`src/rtl/alu_pkg.sv`:
```
// Shared opcode encodings, FSM states and width default for the ALU sequencer.
package alu_pkg;

    localparam int DATA_W = 16;

    localparam logic [3:0] ALU_OP_ADD  = 4'b0000;
    localparam logic [3:0] ALU_OP_SUB  = 4'b0010;
    localparam logic [3:0] ALU_OP_PASS = 4'b0011;
    localparam logic [3:0] ALU_OP_MUL  = 4'b0100;
    localparam logic [3:0] ALU_OP_AND  = 4'b0101;
    localparam logic [3:0] ALU_OP_SLL  = 4'b0110;
    localparam logic [3:0] ALU_OP_CMP  = 4'b1101;

    typedef enum logic [1:0] {
        ST_IDLE = 2'd0,
        ST_EXEC = 2'd1,
        ST_MUL  = 2'd2,
        ST_RESP = 2'd3
    } state_t;

    function automatic logic op_legal(input logic [3:0] op);
        case (op)
            ALU_OP_ADD, ALU_OP_SUB, ALU_OP_PASS, ALU_OP_MUL,
            ALU_OP_AND, ALU_OP_SLL, ALU_OP_CMP: op_legal = 1'b1;
            default:                            op_legal = 1'b0;
        endcase
    endfunction

endpackage

```
`src/rtl/alu_mul_iter.sv`:
```
// Unsigned shift-add multiplier: loads on start, then runs exactly W steps.
// product is the value the accumulator takes at the end of the current step.
module alu_mul_iter #(
    parameter int W = 16
) (
    input  logic           clk,
    input  logic           rst,
    input  logic           start,
    input  logic [W-1:0]   mcand,
    input  logic [W-1:0]   mplier,
    output logic           done,
    output logic [2*W-1:0] product
);
    localparam int CW = (W > 1) ? $clog2(W) : 1;

    logic          running;
    logic [CW-1:0] cnt;
    logic [W-1:0]  acc_hi;
    logic [W-1:0]  acc_lo;
    logic [W-1:0]  mcand_r;
    logic [W:0]    sum;
    logic [2*W:0]  shifted;

    // Adder is W+1 bits so the carry of e.g. FFFF+FFFF shifts back into acc_hi.
    always_comb begin
        sum     = {1'b0, acc_hi} + (acc_lo[0] ? {1'b0, mcand_r} : {(W+1){1'b0}});
        shifted = {sum, acc_lo};
        product = shifted[2*W:1];
    end

    assign done = running && (cnt == CW'(W-1));

    always_ff @(posedge clk or posedge rst) begin
        if (rst) begin
            running <= 1'b0;
            cnt     <= '0;
            acc_hi  <= '0;
            acc_lo  <= '0;
            mcand_r <= '0;
        end else if (start) begin
            running <= 1'b1;
            cnt     <= '0;
            acc_hi  <= '0;
            acc_lo  <= mplier;
            mcand_r <= mcand;
        end else if (running) begin
            acc_hi <= product[2*W-1:W];
            acc_lo <= product[W-1:0];
            if (done) running <= 1'b0;
            else      cnt     <= cnt + 1'b1;
        end
    end

endmodule

```
`src/rtl/alu_seq_ctrl.sv`:
```
// Request/response sequencer in front of the combinational ALU; runs MUL
// itself and owns the HI/LO product registers.
//   state   | meaning
//   IDLE    | waiting for a request, req_ready high
//   EXEC    | single-cycle op driven onto the ALU, result captured at edge
//   MUL     | iterative multiply in progress
//   RESP    | response presented until rsp_ready
module alu_seq_ctrl
    import alu_pkg::*;
#(
    parameter int DATA_W = alu_pkg::DATA_W
) (
    input  logic              clk,
    input  logic              rst,
    input  logic              req_valid,
    output logic              req_ready,
    input  logic [3:0]        req_op,
    input  logic [DATA_W-1:0] req_a,
    input  logic [DATA_W-1:0] req_b,
    output logic [3:0]        alu_op,
    output logic [DATA_W-1:0] alu_lvalue,
    output logic [DATA_W-1:0] alu_rvalue,
    input  logic [DATA_W-1:0] alu_result,
    output logic              rsp_valid,
    input  logic              rsp_ready,
    output logic [DATA_W-1:0] rsp_result,
    output logic              rsp_err,
    output logic [DATA_W-1:0] hi,
    output logic [DATA_W-1:0] lo,
    output logic              busy
);
    state_t              state, state_nx;
    logic [3:0]          op_r;
    logic [DATA_W-1:0]   a_r;
    logic [DATA_W-1:0]   b_r;
    logic                accept;
    logic                mul_start;
    logic                mul_done;
    logic [2*DATA_W-1:0] mul_product;

    assign req_ready = (state == ST_IDLE);
    assign rsp_valid = (state == ST_RESP);
    assign busy      = (state != ST_IDLE);
    assign accept    = req_valid && req_ready;
    // Operands go straight from the request port so the first step runs the cycle after accept.
    assign mul_start = accept && (req_op == ALU_OP_MUL);

    alu_mul_iter #(.W(DATA_W)) u_mul (
        .clk     (clk),
        .rst     (rst),
        .start   (mul_start),
        .mcand   (req_a),
        .mplier  (req_b),
        .done    (mul_done),
        .product (mul_product)
    );

    always_comb begin
        state_nx   = state;
        alu_op     = 4'b0000;
        alu_lvalue = '0;
        alu_rvalue = '0;
        case (state)
            ST_IDLE: begin
                if (req_valid) begin
                    if (req_op == ALU_OP_MUL)   state_nx = ST_MUL;
                    else if (!op_legal(req_op)) state_nx = ST_RESP;
                    else                        state_nx = ST_EXEC;
                end
            end
            ST_EXEC: begin
                alu_op     = op_r;
                alu_lvalue = a_r;
                alu_rvalue = b_r;
                state_nx   = ST_RESP;
            end
            ST_MUL:  if (mul_done)  state_nx = ST_RESP;
            ST_RESP: if (rsp_ready) state_nx = ST_IDLE;
            default: state_nx = ST_IDLE;
        endcase
    end

    always_ff @(posedge clk or posedge rst) begin
        if (rst) begin
            state      <= ST_IDLE;
            op_r       <= '0;
            a_r        <= '0;
            b_r        <= '0;
            rsp_result <= '0;
            rsp_err    <= 1'b0;
            hi         <= '0;
            lo         <= '0;
        end else begin
            state <= state_nx;
            if (accept) begin
                op_r    <= req_op;
                a_r     <= req_a;
                b_r     <= req_b;
                rsp_err <= !op_legal(req_op);
                if (!op_legal(req_op)) rsp_result <= '0;
            end
            if (state == ST_EXEC) rsp_result <= alu_result;
            if (state == ST_MUL && mul_done) begin
                hi         <= mul_product[2*DATA_W-1:DATA_W];
                lo         <= mul_product[DATA_W-1:0];
                rsp_result <= mul_product[DATA_W-1:0];
            end
        end
    end

endmodule

```
`config.mk`:
```
export PLATFORM = ihp-sg13g2
export DESIGN_NAME = alu_seq_ctrl
export DESIGN_NICKNAME = d
export VERILOG_FILES = /design/src/rtl/alu_pkg.sv /design/src/rtl/alu_mul_iter.sv /design/src/rtl/alu_seq_ctrl.sv
export SDC_FILE = /design/constraint.sdc
export NUM_CORES = 1
export LEC_CHECK = 0
export CORE_MARGIN = 20
export CORE_UTILIZATION = 55
export CTS_BUF_LIST = sg13g2_buf_8
export DETAILED_ROUTE_END_ITERATION = 10
export DONT_BUFFER_PORTS = 1
export PLACE_DENSITY = 0.74
export SKIP_CTS_REPAIR_TIMING = 1
export SYNTH_ARGS = -nofsm -noshare
export SYNTH_HDL_FRONTEND = slang
export SYNTH_SLANG_ARGS = --single-unit
```
`constraint.sdc`:
```
create_clock -name clk -period 5.4 [get_ports clk]
set_input_delay 0.81 -clock clk [delete_from_list [all_inputs] [get_ports clk]]
set_output_delay 0.81 -clock clk [all_outputs]
set_load 0.005 [all_outputs]
```
==> results of run 1 <==
-- Yosys cell counts --
library cell and n:
mux2_1 63, or4_1 1, nor2b_1 5, and4_1 3, a221oi_1 17, xor2_1 5, nor3_2 1, dfrbpq_1 140
nor2_2 1, or2_1 8, xnor2_1 18, buf_1 52, nor4_2 1, a21oi_1 50, nor3_1 11, nor2_1 53
nor4_1 3, nand3_1 14, a22oi_1 26, inv_1 38, or3_1 2, and2_1 58, nand2_1 69, and3_1 1
a21oi_2 2, o21ai_1 79, nand4_1 8, nand2b_1 7, buf_4 1, buf_8 2, buf_2 1, a21o_1 7
nand3b_1 4
-- registers in the layout (all words and copies together) (netlist names) --
| register | cells |
|---|---|
| a_r | 16 |
| b_r | 16 |
| hi | 16 |
| lo | 16 |
| op_r | 4 |
| rsp_err | 1 |
| rsp_result | 16 |
| state | 2 |
| u_mul.acc_hi | 16 |
| u_mul.acc_lo | 16 |
| u_mul.cnt | 4 |
| u_mul.mcand_r | 16 |
| u_mul.running | 1 |
-- area by class of cell --
type                    count  area (µm²)  share of cell area
repair buffers             74         537              0.0377
clock buffers              49        1160              0.0811
multi-input cells         517        5430               0.381
flip-flops and latches    140        6860               0.481
inverters                  38         207              0.0145
clock inverters            12        65.3             0.00458
-- metal layers --
layer | vias to the layer above | global-route usage | part of all wire
Metal5 | - | 0 | 0
Metal4 | 0 | 0.000722 | 0.030
Metal3 | 181 | 0.165 | 0.49
Metal2 | 2686 | 0.221 | 0.49
Metal1 | 2857 | - | -
-- cells by family after synthesis --
logic type | share of synthesized area
compound gates | 0.140
xor+xnor | 0.0258
buf+inv | 0.0506
flops | 0.530
mux | 0.0883
simple gates | 0.165
-- stage by stage --
| stage | setup slack [ps] | hold WS, ps | std cells |
|---|---|---|---|
| after detailed placement | 3060 | 301 | 769 |
| after CTS | 2970 | 308 | 830 |
| final | 2970 | 295 | 830 |
| after global routing | 2820 | 322 | 830 |
| after floorplan | 1990 | 270 | 751 |
| after global placement | 3200 | 296 | 769 |
-- cell usage in the layout, fill, tap and decap left out, drive strengths merged --
cell type / Yosys / final
inv: 38 / 50
nor4: 4 / 4
a21oi: 52 / 52
a21o: 7 / 7
or4: 1 / 1
a221oi: 17 / 17
mux2: 63 / 63
nand4: 8 / 8
or3: 2 / 2
buf: 56 / 123
dfrbpq: 140 / 140
nand3: 14 / 14
and4: 3 / 3
nand2b: 7 / 7
nand3b: 4 / 4
nor3: 12 / 12
xor2: 5 / 5
nand2: 69 / 69
nor2: 54 / 54
and2: 58 / 58
nor2b: 5 / 5
xnor2: 18 / 18
and3: 1 / 1
or2: 8 / 8
a22oi: 26 / 26
o21ai: 79 / 79
-- power breakdown --
part,total (mW),internal (mW),switching (mW)
Clock,1.00,0.669,0.331
Combinational,0.948,0.425,0.523
Sequential,2.31,2.03,0.276
-- worst max-delay path, cell delays in order (launching register included) --
cell and delay [ps]:
dfrbpq_1 270, a22oi_1 130, o21ai_1 180, nand4_1 280, buf_1 180, a22oi_1 130, a221oi_1 180, o21ai_1 310
a21oi_2 190, o21ai_1 150, nand3_1 110, a221oi_1 150
-- worst min-delay path by stage --
stage	startpoint	end	cells past startpoint
2_1_floorplan	hi[15]	hi[15]	2
3_3_place_gp	u_mul.cnt[1]	u_mul.cnt[1]	1
3_5_place_dp	hi[8]	hi[8]	2
4_1_cts	hi[8]	hi[8]	2
5_1_grt	a_r[13]	a_r[13]	1
6_report	hi[1]	hi[1]	2
==> results.ini, run 1 <==
[clocking]
clk_pin_slew_worst_paths_ps=30
cts_root_buffer=buf_8
numClockSinks=140
cts_tree=done
numCtsBuffers=49
clock_path_buffers=3
htreeDepth=5
clkLatencyLatePin_ps=300

[floorplanning]
dieArea_um2=37400
die_w_um=193
die_h_um=193
start_util=0.573
rows=39
n_tap_cell=0
ios=144
core-area_um2=22600

[setup_path]
startpoint=u_mul.mcand_r[1]
crit_required_ps=5550
reg2regPathDepth=11
worstReg2RegStart=u_mul.mcand_r[1]
setup.worst_path.end_class=flip-flop
r2r-end=u_mul.acc_hi[13]
arrival_ps=2570
cp_max_fo=8
critPathCapture=u_mul.acc_hi[13]
regToRegSetupSlack_ps=2970
worstSetupStartpointType=flip-flop
worstSetupPathType=flip-flop to flip-flop

[timing]
min_period_ps=2430
finalMaxSlewViolations=0
worstMarginPinSlew_ps=323
drv_fanout=1
relSlewSlack=0.871
fin_skew_ps=6.96
tns_ps=0
period_share=0.449
setup_viol=0
hold_violations=0
rsz0062_at_grt=false
fmax_ghz=0.412

[power_and_ir_drop]
power_density_nw_per_um2=299
leakage_nw=616
p_total_mw=4.25
vdd_ir_drop_max_mv=2.62

[grt]
grt_max_degree=17
antenna_found_initial=0
grt_pass1_wl_mm=40.7
grt_pass1_vias=5801
grt_usage=0.0953
grt.overflow.total=0

[detailed_routing]
final_antenna_net_count=0
postRouteWirelength_mm=26.7
wl_per_cell_um=32.1
drtPass1Iterations=5
drtIter0Drc=342
vias_per_cell=6.90
drc=0
wl_metal2_mm=12.9
metal3_length_mm=12.9
dr_wl_metal4_um=796
num_vias=5724

[place]
dpl_cell_area_um2=13000
port_buffers=0
place_congestion=0.575
dpl.hpwl_mm=21.1

[yosys]
synth-seq-cells=140
yosysSeqAreaShare=0.530
synth_warnings=1
synth_cell_type_count=33
synth_area_um2=12900
synth_top_area_share=0.530
syn_inst=751
synth_area_leaders=dfrbpq_1, mux2_1, o21ai_1
yosysTopAreaCell=dfrbpq_1
synth_nets=807
syn_avg_cell_area_um2=17.2

[job]
max_cap_violations=0

[status]
violations=fanout limit
outcome=finished with violations

[cells_and_area]
n_antenna_cell=0
fill_cells=1090
fin_area_um2=14300
post-route-util=0.631
layout-drive-gt1-share=0.0651
nNetsFinal=876
area_delta_synth_final_pct=10.1

[hold_path]
hold_class=flip-flop to flip-flop

(Power assumes the default switching activity.)
==> run 2: changes to the inputs <==
--- a/config.mk
+++ b/config.mk
@@ -5,12 +5,13 @@
 export SDC_FILE = /design/constraint.sdc
 export NUM_CORES = 1
 export LEC_CHECK = 0
+export ABC_AREA = 1
 export CORE_MARGIN = 20
 export CORE_UTILIZATION = 55
 export CTS_BUF_LIST = sg13g2_buf_8
 export DETAILED_ROUTE_END_ITERATION = 10
 export DONT_BUFFER_PORTS = 1
-export PLACE_DENSITY = 0.74
+export PLACE_DENSITY = 0.75
 export SKIP_CTS_REPAIR_TIMING = 1
 export SYNTH_ARGS = -nofsm -noshare
 export SYNTH_HDL_FRONTEND = slang
==> constraint.sdc (replaced) <==
create_clock -name clk -period 2.3 [get_ports clk]
set_input_delay 0.345 -clock clk [delete_from_list [all_inputs] [get_ports clk]]
set_output_delay 0.345 -clock clk [all_outputs]
set_load 0.005 [all_outputs]
==> results.ini, run 2 <==
[status]
outcome=finished with violations
violations=fanout limit

[cells_and_area]
nNetsFinal=891
n_antenna_cell=0
final_cell_mix=dfrbpq_1, nand2_1, inv_1
final_common_cell=dfrbpq_1
fin_area_um2=13200
area_delta_synth_final_pct=12.4
post-route-util=0.632
layout-drive-gt1-share=0.0781

[job]
max_cap_violations=0

[place]
dpl.hpwl_mm=19.0
port_buffers=0
pre_cts_ws_ps=176
place_congestion=0.562
dpl_cell_area_um2=12000

[clocking]
clock_path_buffers=3
clkLatencyLatePin_ps=300
numCtsBuffers=49
htreeDepth=5
cts_root_buffer=buf_8
numClockSinks=140
clk_pin_slew_worst_paths_ps=30
cts_tree=done

[timing]
fin_skew_ps=6.42
fmax_ghz=0.470
hold_violations=0
period_share=0.926
fin_ws_ps=171
min_period_ps=2130
relSlewSlack=0.851
worstMarginPinSlew_ps=375
finalMaxSlewViolations=0
rsz0062_at_grt=false
setup_viol=0
drv_fanout=1
tns_ps=0

[floorplanning]
start_util=0.562
ios=144
dieArea_um2=34700
rows=38
core-area_um2=21000
die_w_um=186
n_tap_cell=0
die_h_um=186

[setup_path]
crit_top_cell=nand2_2
crit_family=simple AND/OR/NAND/NOR gates
worstSetupPathType=flip-flop to flip-flop
worstSetupStartpointType=flip-flop
worstPathCellList=nand3_1 > o21ai_1 > nand2_2 > nand3_1 > nand3_1 > nand2_2 > nand2_2 > nand2_2 > nand2_2 > nand2_2 > nand3_1 > nand2_2 > nand2_1 > nand2_1 > nand3_1 > nand2_2 > nand3_1 > nand2_1 > nand2_1 > nand2_1 > nand3_1 > nand2_1
arrival_ps=2310
crit_required_ps=2480
max_stage_delay_ps=220
crit_slowest_cell=o21ai_1
critPathBufInv=0
cp_max_fo=3
setup.worst_path.end_class=flip-flop

[yosys]
syn_avg_cell_area_um2=15.8
synth.most_common_cell=dfrbpq_1
synth-seq-cells=140
yosysSeqAreaShare=0.582
synth_common_cells=dfrbpq_1, nand2_1, inv_1
synth_comb_area_leader=simple AND/OR/NAND/NOR gates
yosysTopAreaCell=dfrbpq_1
synth_nets=802
synth_ff_type=dfrbpq_1
synthSimpleGateAreaFrac=0.187
syn_inst=746
synth_top_area_share=0.582
synth_cell_type_count=22
synth_area_leaders=dfrbpq_1, o21ai_1, nand2_1
synth_area_um2=11800
synth_compound_area_frac=0.119
synth_mux_area_frac=0.0169
synth_warnings=1
synth_xor_area_frac=0.0148

[grt]
grt_pass1_wl_mm=36.7
antenna_found_initial=0
grt.overflow.total=0
grt_max_degree=17
grt_usage=0.0940
grt_pass1_vias=5333

[power_and_ir_drop]
power_density_nw_per_um2=731
p_total_mw=9.68
vdd_ir_drop_max_mv=10.1
leakage_nw=564

[detailed_routing]
num_vias=5331
metal3_length_mm=10.6
wl_per_cell_um=28.8
postRouteWirelength_mm=24.3
final_antenna_net_count=0
vias_per_cell=6.31
drtIter0Drc=251
drtPass1Iterations=4
wl_metal2_mm=12.6
dr_wl_metal4_mm=1.04
drc=0

[hold_path]
hold_class=input port to flip-flop

## run 2: area by class of cell
type	count	area [µm²]
Multi-Input combinational cell	452	3980
Fill cell	1044	7720
Timing Repair Buffer	71	521
Clock inverter	12	65.3
Clock buffer	49	1160
Sequential cell	140	6860
Inverter	121	662
## run 2: routing by layer
layer   part of all wire  GRT usage  vias up
Metal5            0.0025          0        -
Metal4             0.043    0.00314        5
Metal3              0.44      0.147      198
Metal2              0.52      0.236     2445
Metal1                 -          -     2683
## run 2: power breakdown
| part | internal, mW | switching (mW) |
|---|---|---|
| Combinational | 0.769 | 1.30 |
| Clock | 1.57 | 0.795 |
| Sequential | 4.83 | 0.414 |
## run 2: worst paths after layout
check | from | endpoint | slack [ps] | depth (start not counted)
worst max-delay path | u_mul.mcand_r[0] | u_mul.acc_hi[14] | 170 | 22
worst min-delay path | req_a[8] | u_mul.mcand_r[8] | 150 | 2
worst max register to register | u_mul.mcand_r[0] | u_mul.acc_hi[14] | 170 | 22
worst min register to register | u_mul.acc_hi[14] | u_mul.acc_hi[14] | 290 | 2
max in group asynchronous | rst | hi[6] | 1360 | 4
min in group asynchronous | rst | rsp_result[12] | 360 | 2
## run 2: cell families (layout without fill, tap and decap cells)
| family | Yosys count | count (layout) |
|---|---|---|
| mux | 11 | 11 |
| xor+xnor | 12 | 12 |
| flops | 140 | 140 |
| simple gates | 278 | 278 |
| buf+inv | 154 | 253 |
| compound gates | 151 | 151 |
## run 2: through the flow
step	cells	hold slack, ps
2_1_floorplan	746	268
3_3_place_gp	784	281
3_5_place_dp	784	291
4_1_cts	845	133
5_1_grt	845	122
6_report	845	146
==> run 3: changes to the inputs <==
--- a/config.mk
+++ b/config.mk
@@ -6,12 +6,12 @@
 export NUM_CORES = 1
 export LEC_CHECK = 0
 export ABC_AREA = 1
-export CORE_MARGIN = 20
+export CORE_MARGIN = 30
 export CORE_UTILIZATION = 55
 export CTS_BUF_LIST = sg13g2_buf_8
 export DETAILED_ROUTE_END_ITERATION = 10
 export DONT_BUFFER_PORTS = 1
-export PLACE_DENSITY = 0.75
+export PLACE_DENSITY = 0.8
 export SKIP_CTS_REPAIR_TIMING = 1
 export SYNTH_ARGS = -nofsm -noshare
 export SYNTH_HDL_FRONTEND = slang
==> results.ini, run 3 (synthesized netlist as in run 2, its figures left out) <==
[grt]
grt_pass1_wl_mm=38.2
antenna_found_initial=0
grt.overflow.total=0
grt_pass1_vias=5380
grt_max_degree=17
grt_usage=0.0797

[place]
place_congestion=0.563
pre_cts_ws_ps=167
dpl.hpwl_mm=20.5
port_buffers=0
placed_cells=785

[setup_path]
setup.worst_path.end_class=flip-flop
worstSetupPathType=flip-flop to flip-flop
cp_max_fo=8
crit_slowest_cell=dfrbpq_2
arrival_ps=2280
crit_top_cell=nand2_2
max_stage_delay_ps=220
crit_required_ps=2480
worstSetupStartpointType=flip-flop
worstPathCellList=buf_2 > nand3_1 > nor2b_1 > nand2_2 > nand3_1 > nand3_1 > nand2_2 > nand2_2 > nand2_2 > nand2_2 > nand2_2 > nand3_1 > nand2_2 > nand2_1 > nand2_1 > nand3_1 > nand2_2 > nand3_1 > nand2_1 > nand2_1 > nand2_1 > nand3_1 > nand2_1

[timing]
hold_violations=0
drv_fanout=1
tns_ps=0
rsz0062_at_grt=false
relSlewSlack=0.849
setup_viol=0
fin_skew_ps=6.31
fin_ws_ps=202
fmax_ghz=0.477
min_period_ps=2100
finalMaxSlewViolations=0
worstMarginPinSlew_ps=378
period_share=0.912

[clocking]
numClockSinks=140
cts_tree=done
numCtsBuffers=49
clock_path_buffers=3
clkLatencyLatePin_ps=300
clk_pin_slew_worst_paths_ps=30
cts_root_buffer=buf_8
htreeDepth=5

[floorplanning]
die_w_um=206
dieArea_um2=42600
n_tap_cell=0
rows=38
core-area_um2=21000
die_h_um=206
start_util=0.562
ios=144

[cells_and_area]
post-route-util=0.632
layout-drive-gt1-share=0.0756
nNetsFinal=893
final_common_cell=dfrbpq_1
fin_cells=847
area_delta_synth_final_pct=12.5
n_antenna_cell=0
final_cell_mix=dfrbpq_1, nand2_1, inv_1

[status]
outcome=finished with violations
violations=fanout limit

[power_and_ir_drop]
comb_power_share=0.215
power_density_nw_per_um2=732
pwr-share-seq=0.543
leakage_nw=571
p_clk_frac=0.242
internal-power_mw=7.17
vdd_ir_drop_max_mv=7.02
p_switching_mw=2.53
switching_share=0.261

[detailed_routing]
wl_per_cell_um=30.3
drc=0
postRouteWirelength_mm=25.7
vias_per_cell=6.31
final_antenna_net_count=0
num_vias=5341
drtIter0Drc=296
drtPass1Iterations=4

[hold_path]
hold_class=input port to flip-flop

[job]
max_cap_violations=0

## run 3: routing by layer
metal | vias up | track usage | routed length, µm
Metal1 | 2673 | - | -
Metal2 | 2433 | 0.199 | 13200
Metal3 | 225 | 0.125 | 11000
Metal4 | 10 | 0.00404 | 1380
Metal5 | - | 0 | 66
## run 3: through the flow
stage	hold WS, ps	instance area [µm²]	power [mW]
detailed placement	284	12000	7.38
global placement	283	12000	7.23
CTS	123	13200	9.75
global route	109	13300	10.2
floorplan	268	11800	6.69
finish	145	13300	9.70
## run 3: cell type report
cell class / instances / area, µm²
Fill cell: 1001 / 7710
Clock inverter: 12 / 65.3
Inverter: 121 / 662
Multi-Input combinational cell: 452 / 3980
Timing Repair Buffer: 73 / 532
Sequential cell: 140 / 6860
Clock buffer: 49 / 1160
## run 3: worst max-delay path, delay by kind of cell, from the launching register on
| family | cells | cell delay [ps] |
|---|---|---|
| buffers and inverters | 1 | 120 |
| and+or+nand+nor | 22 | 1630 |
| DFF | 1 | 220 |
## run 3: final timing paths
kind	from	end	slack (ps)	depth (start not counted)
min	req_b[14]	b_r[14]	140	2
max	u_mul.acc_lo[0]	u_mul.acc_hi[14]	200	23
max in group asynchronous	rst	rsp_result[4]	1350	4
max reg2reg	u_mul.acc_lo[0]	u_mul.acc_hi[14]	200	23
min in group asynchronous	rst	b_r[1]	400	2
min reg2reg	u_mul.acc_hi[12]	u_mul.acc_hi[12]	290	2
## run 3: power groups by stage
stage / Combinational [mW] / Sequential [mW] / Clock (mW)
6_report: 2.08 / 5.27 / 2.35
5_1_grt: 2.35 / 5.38 / 2.49
4_1_cts: 2.08 / 5.31 / 2.37
3_5_place_dp: 2.06 / 5.32 / 0
3_3_place_gp: 1.94 / 5.30 / 0
2_1_floorplan: 1.57 / 5.12 / 0
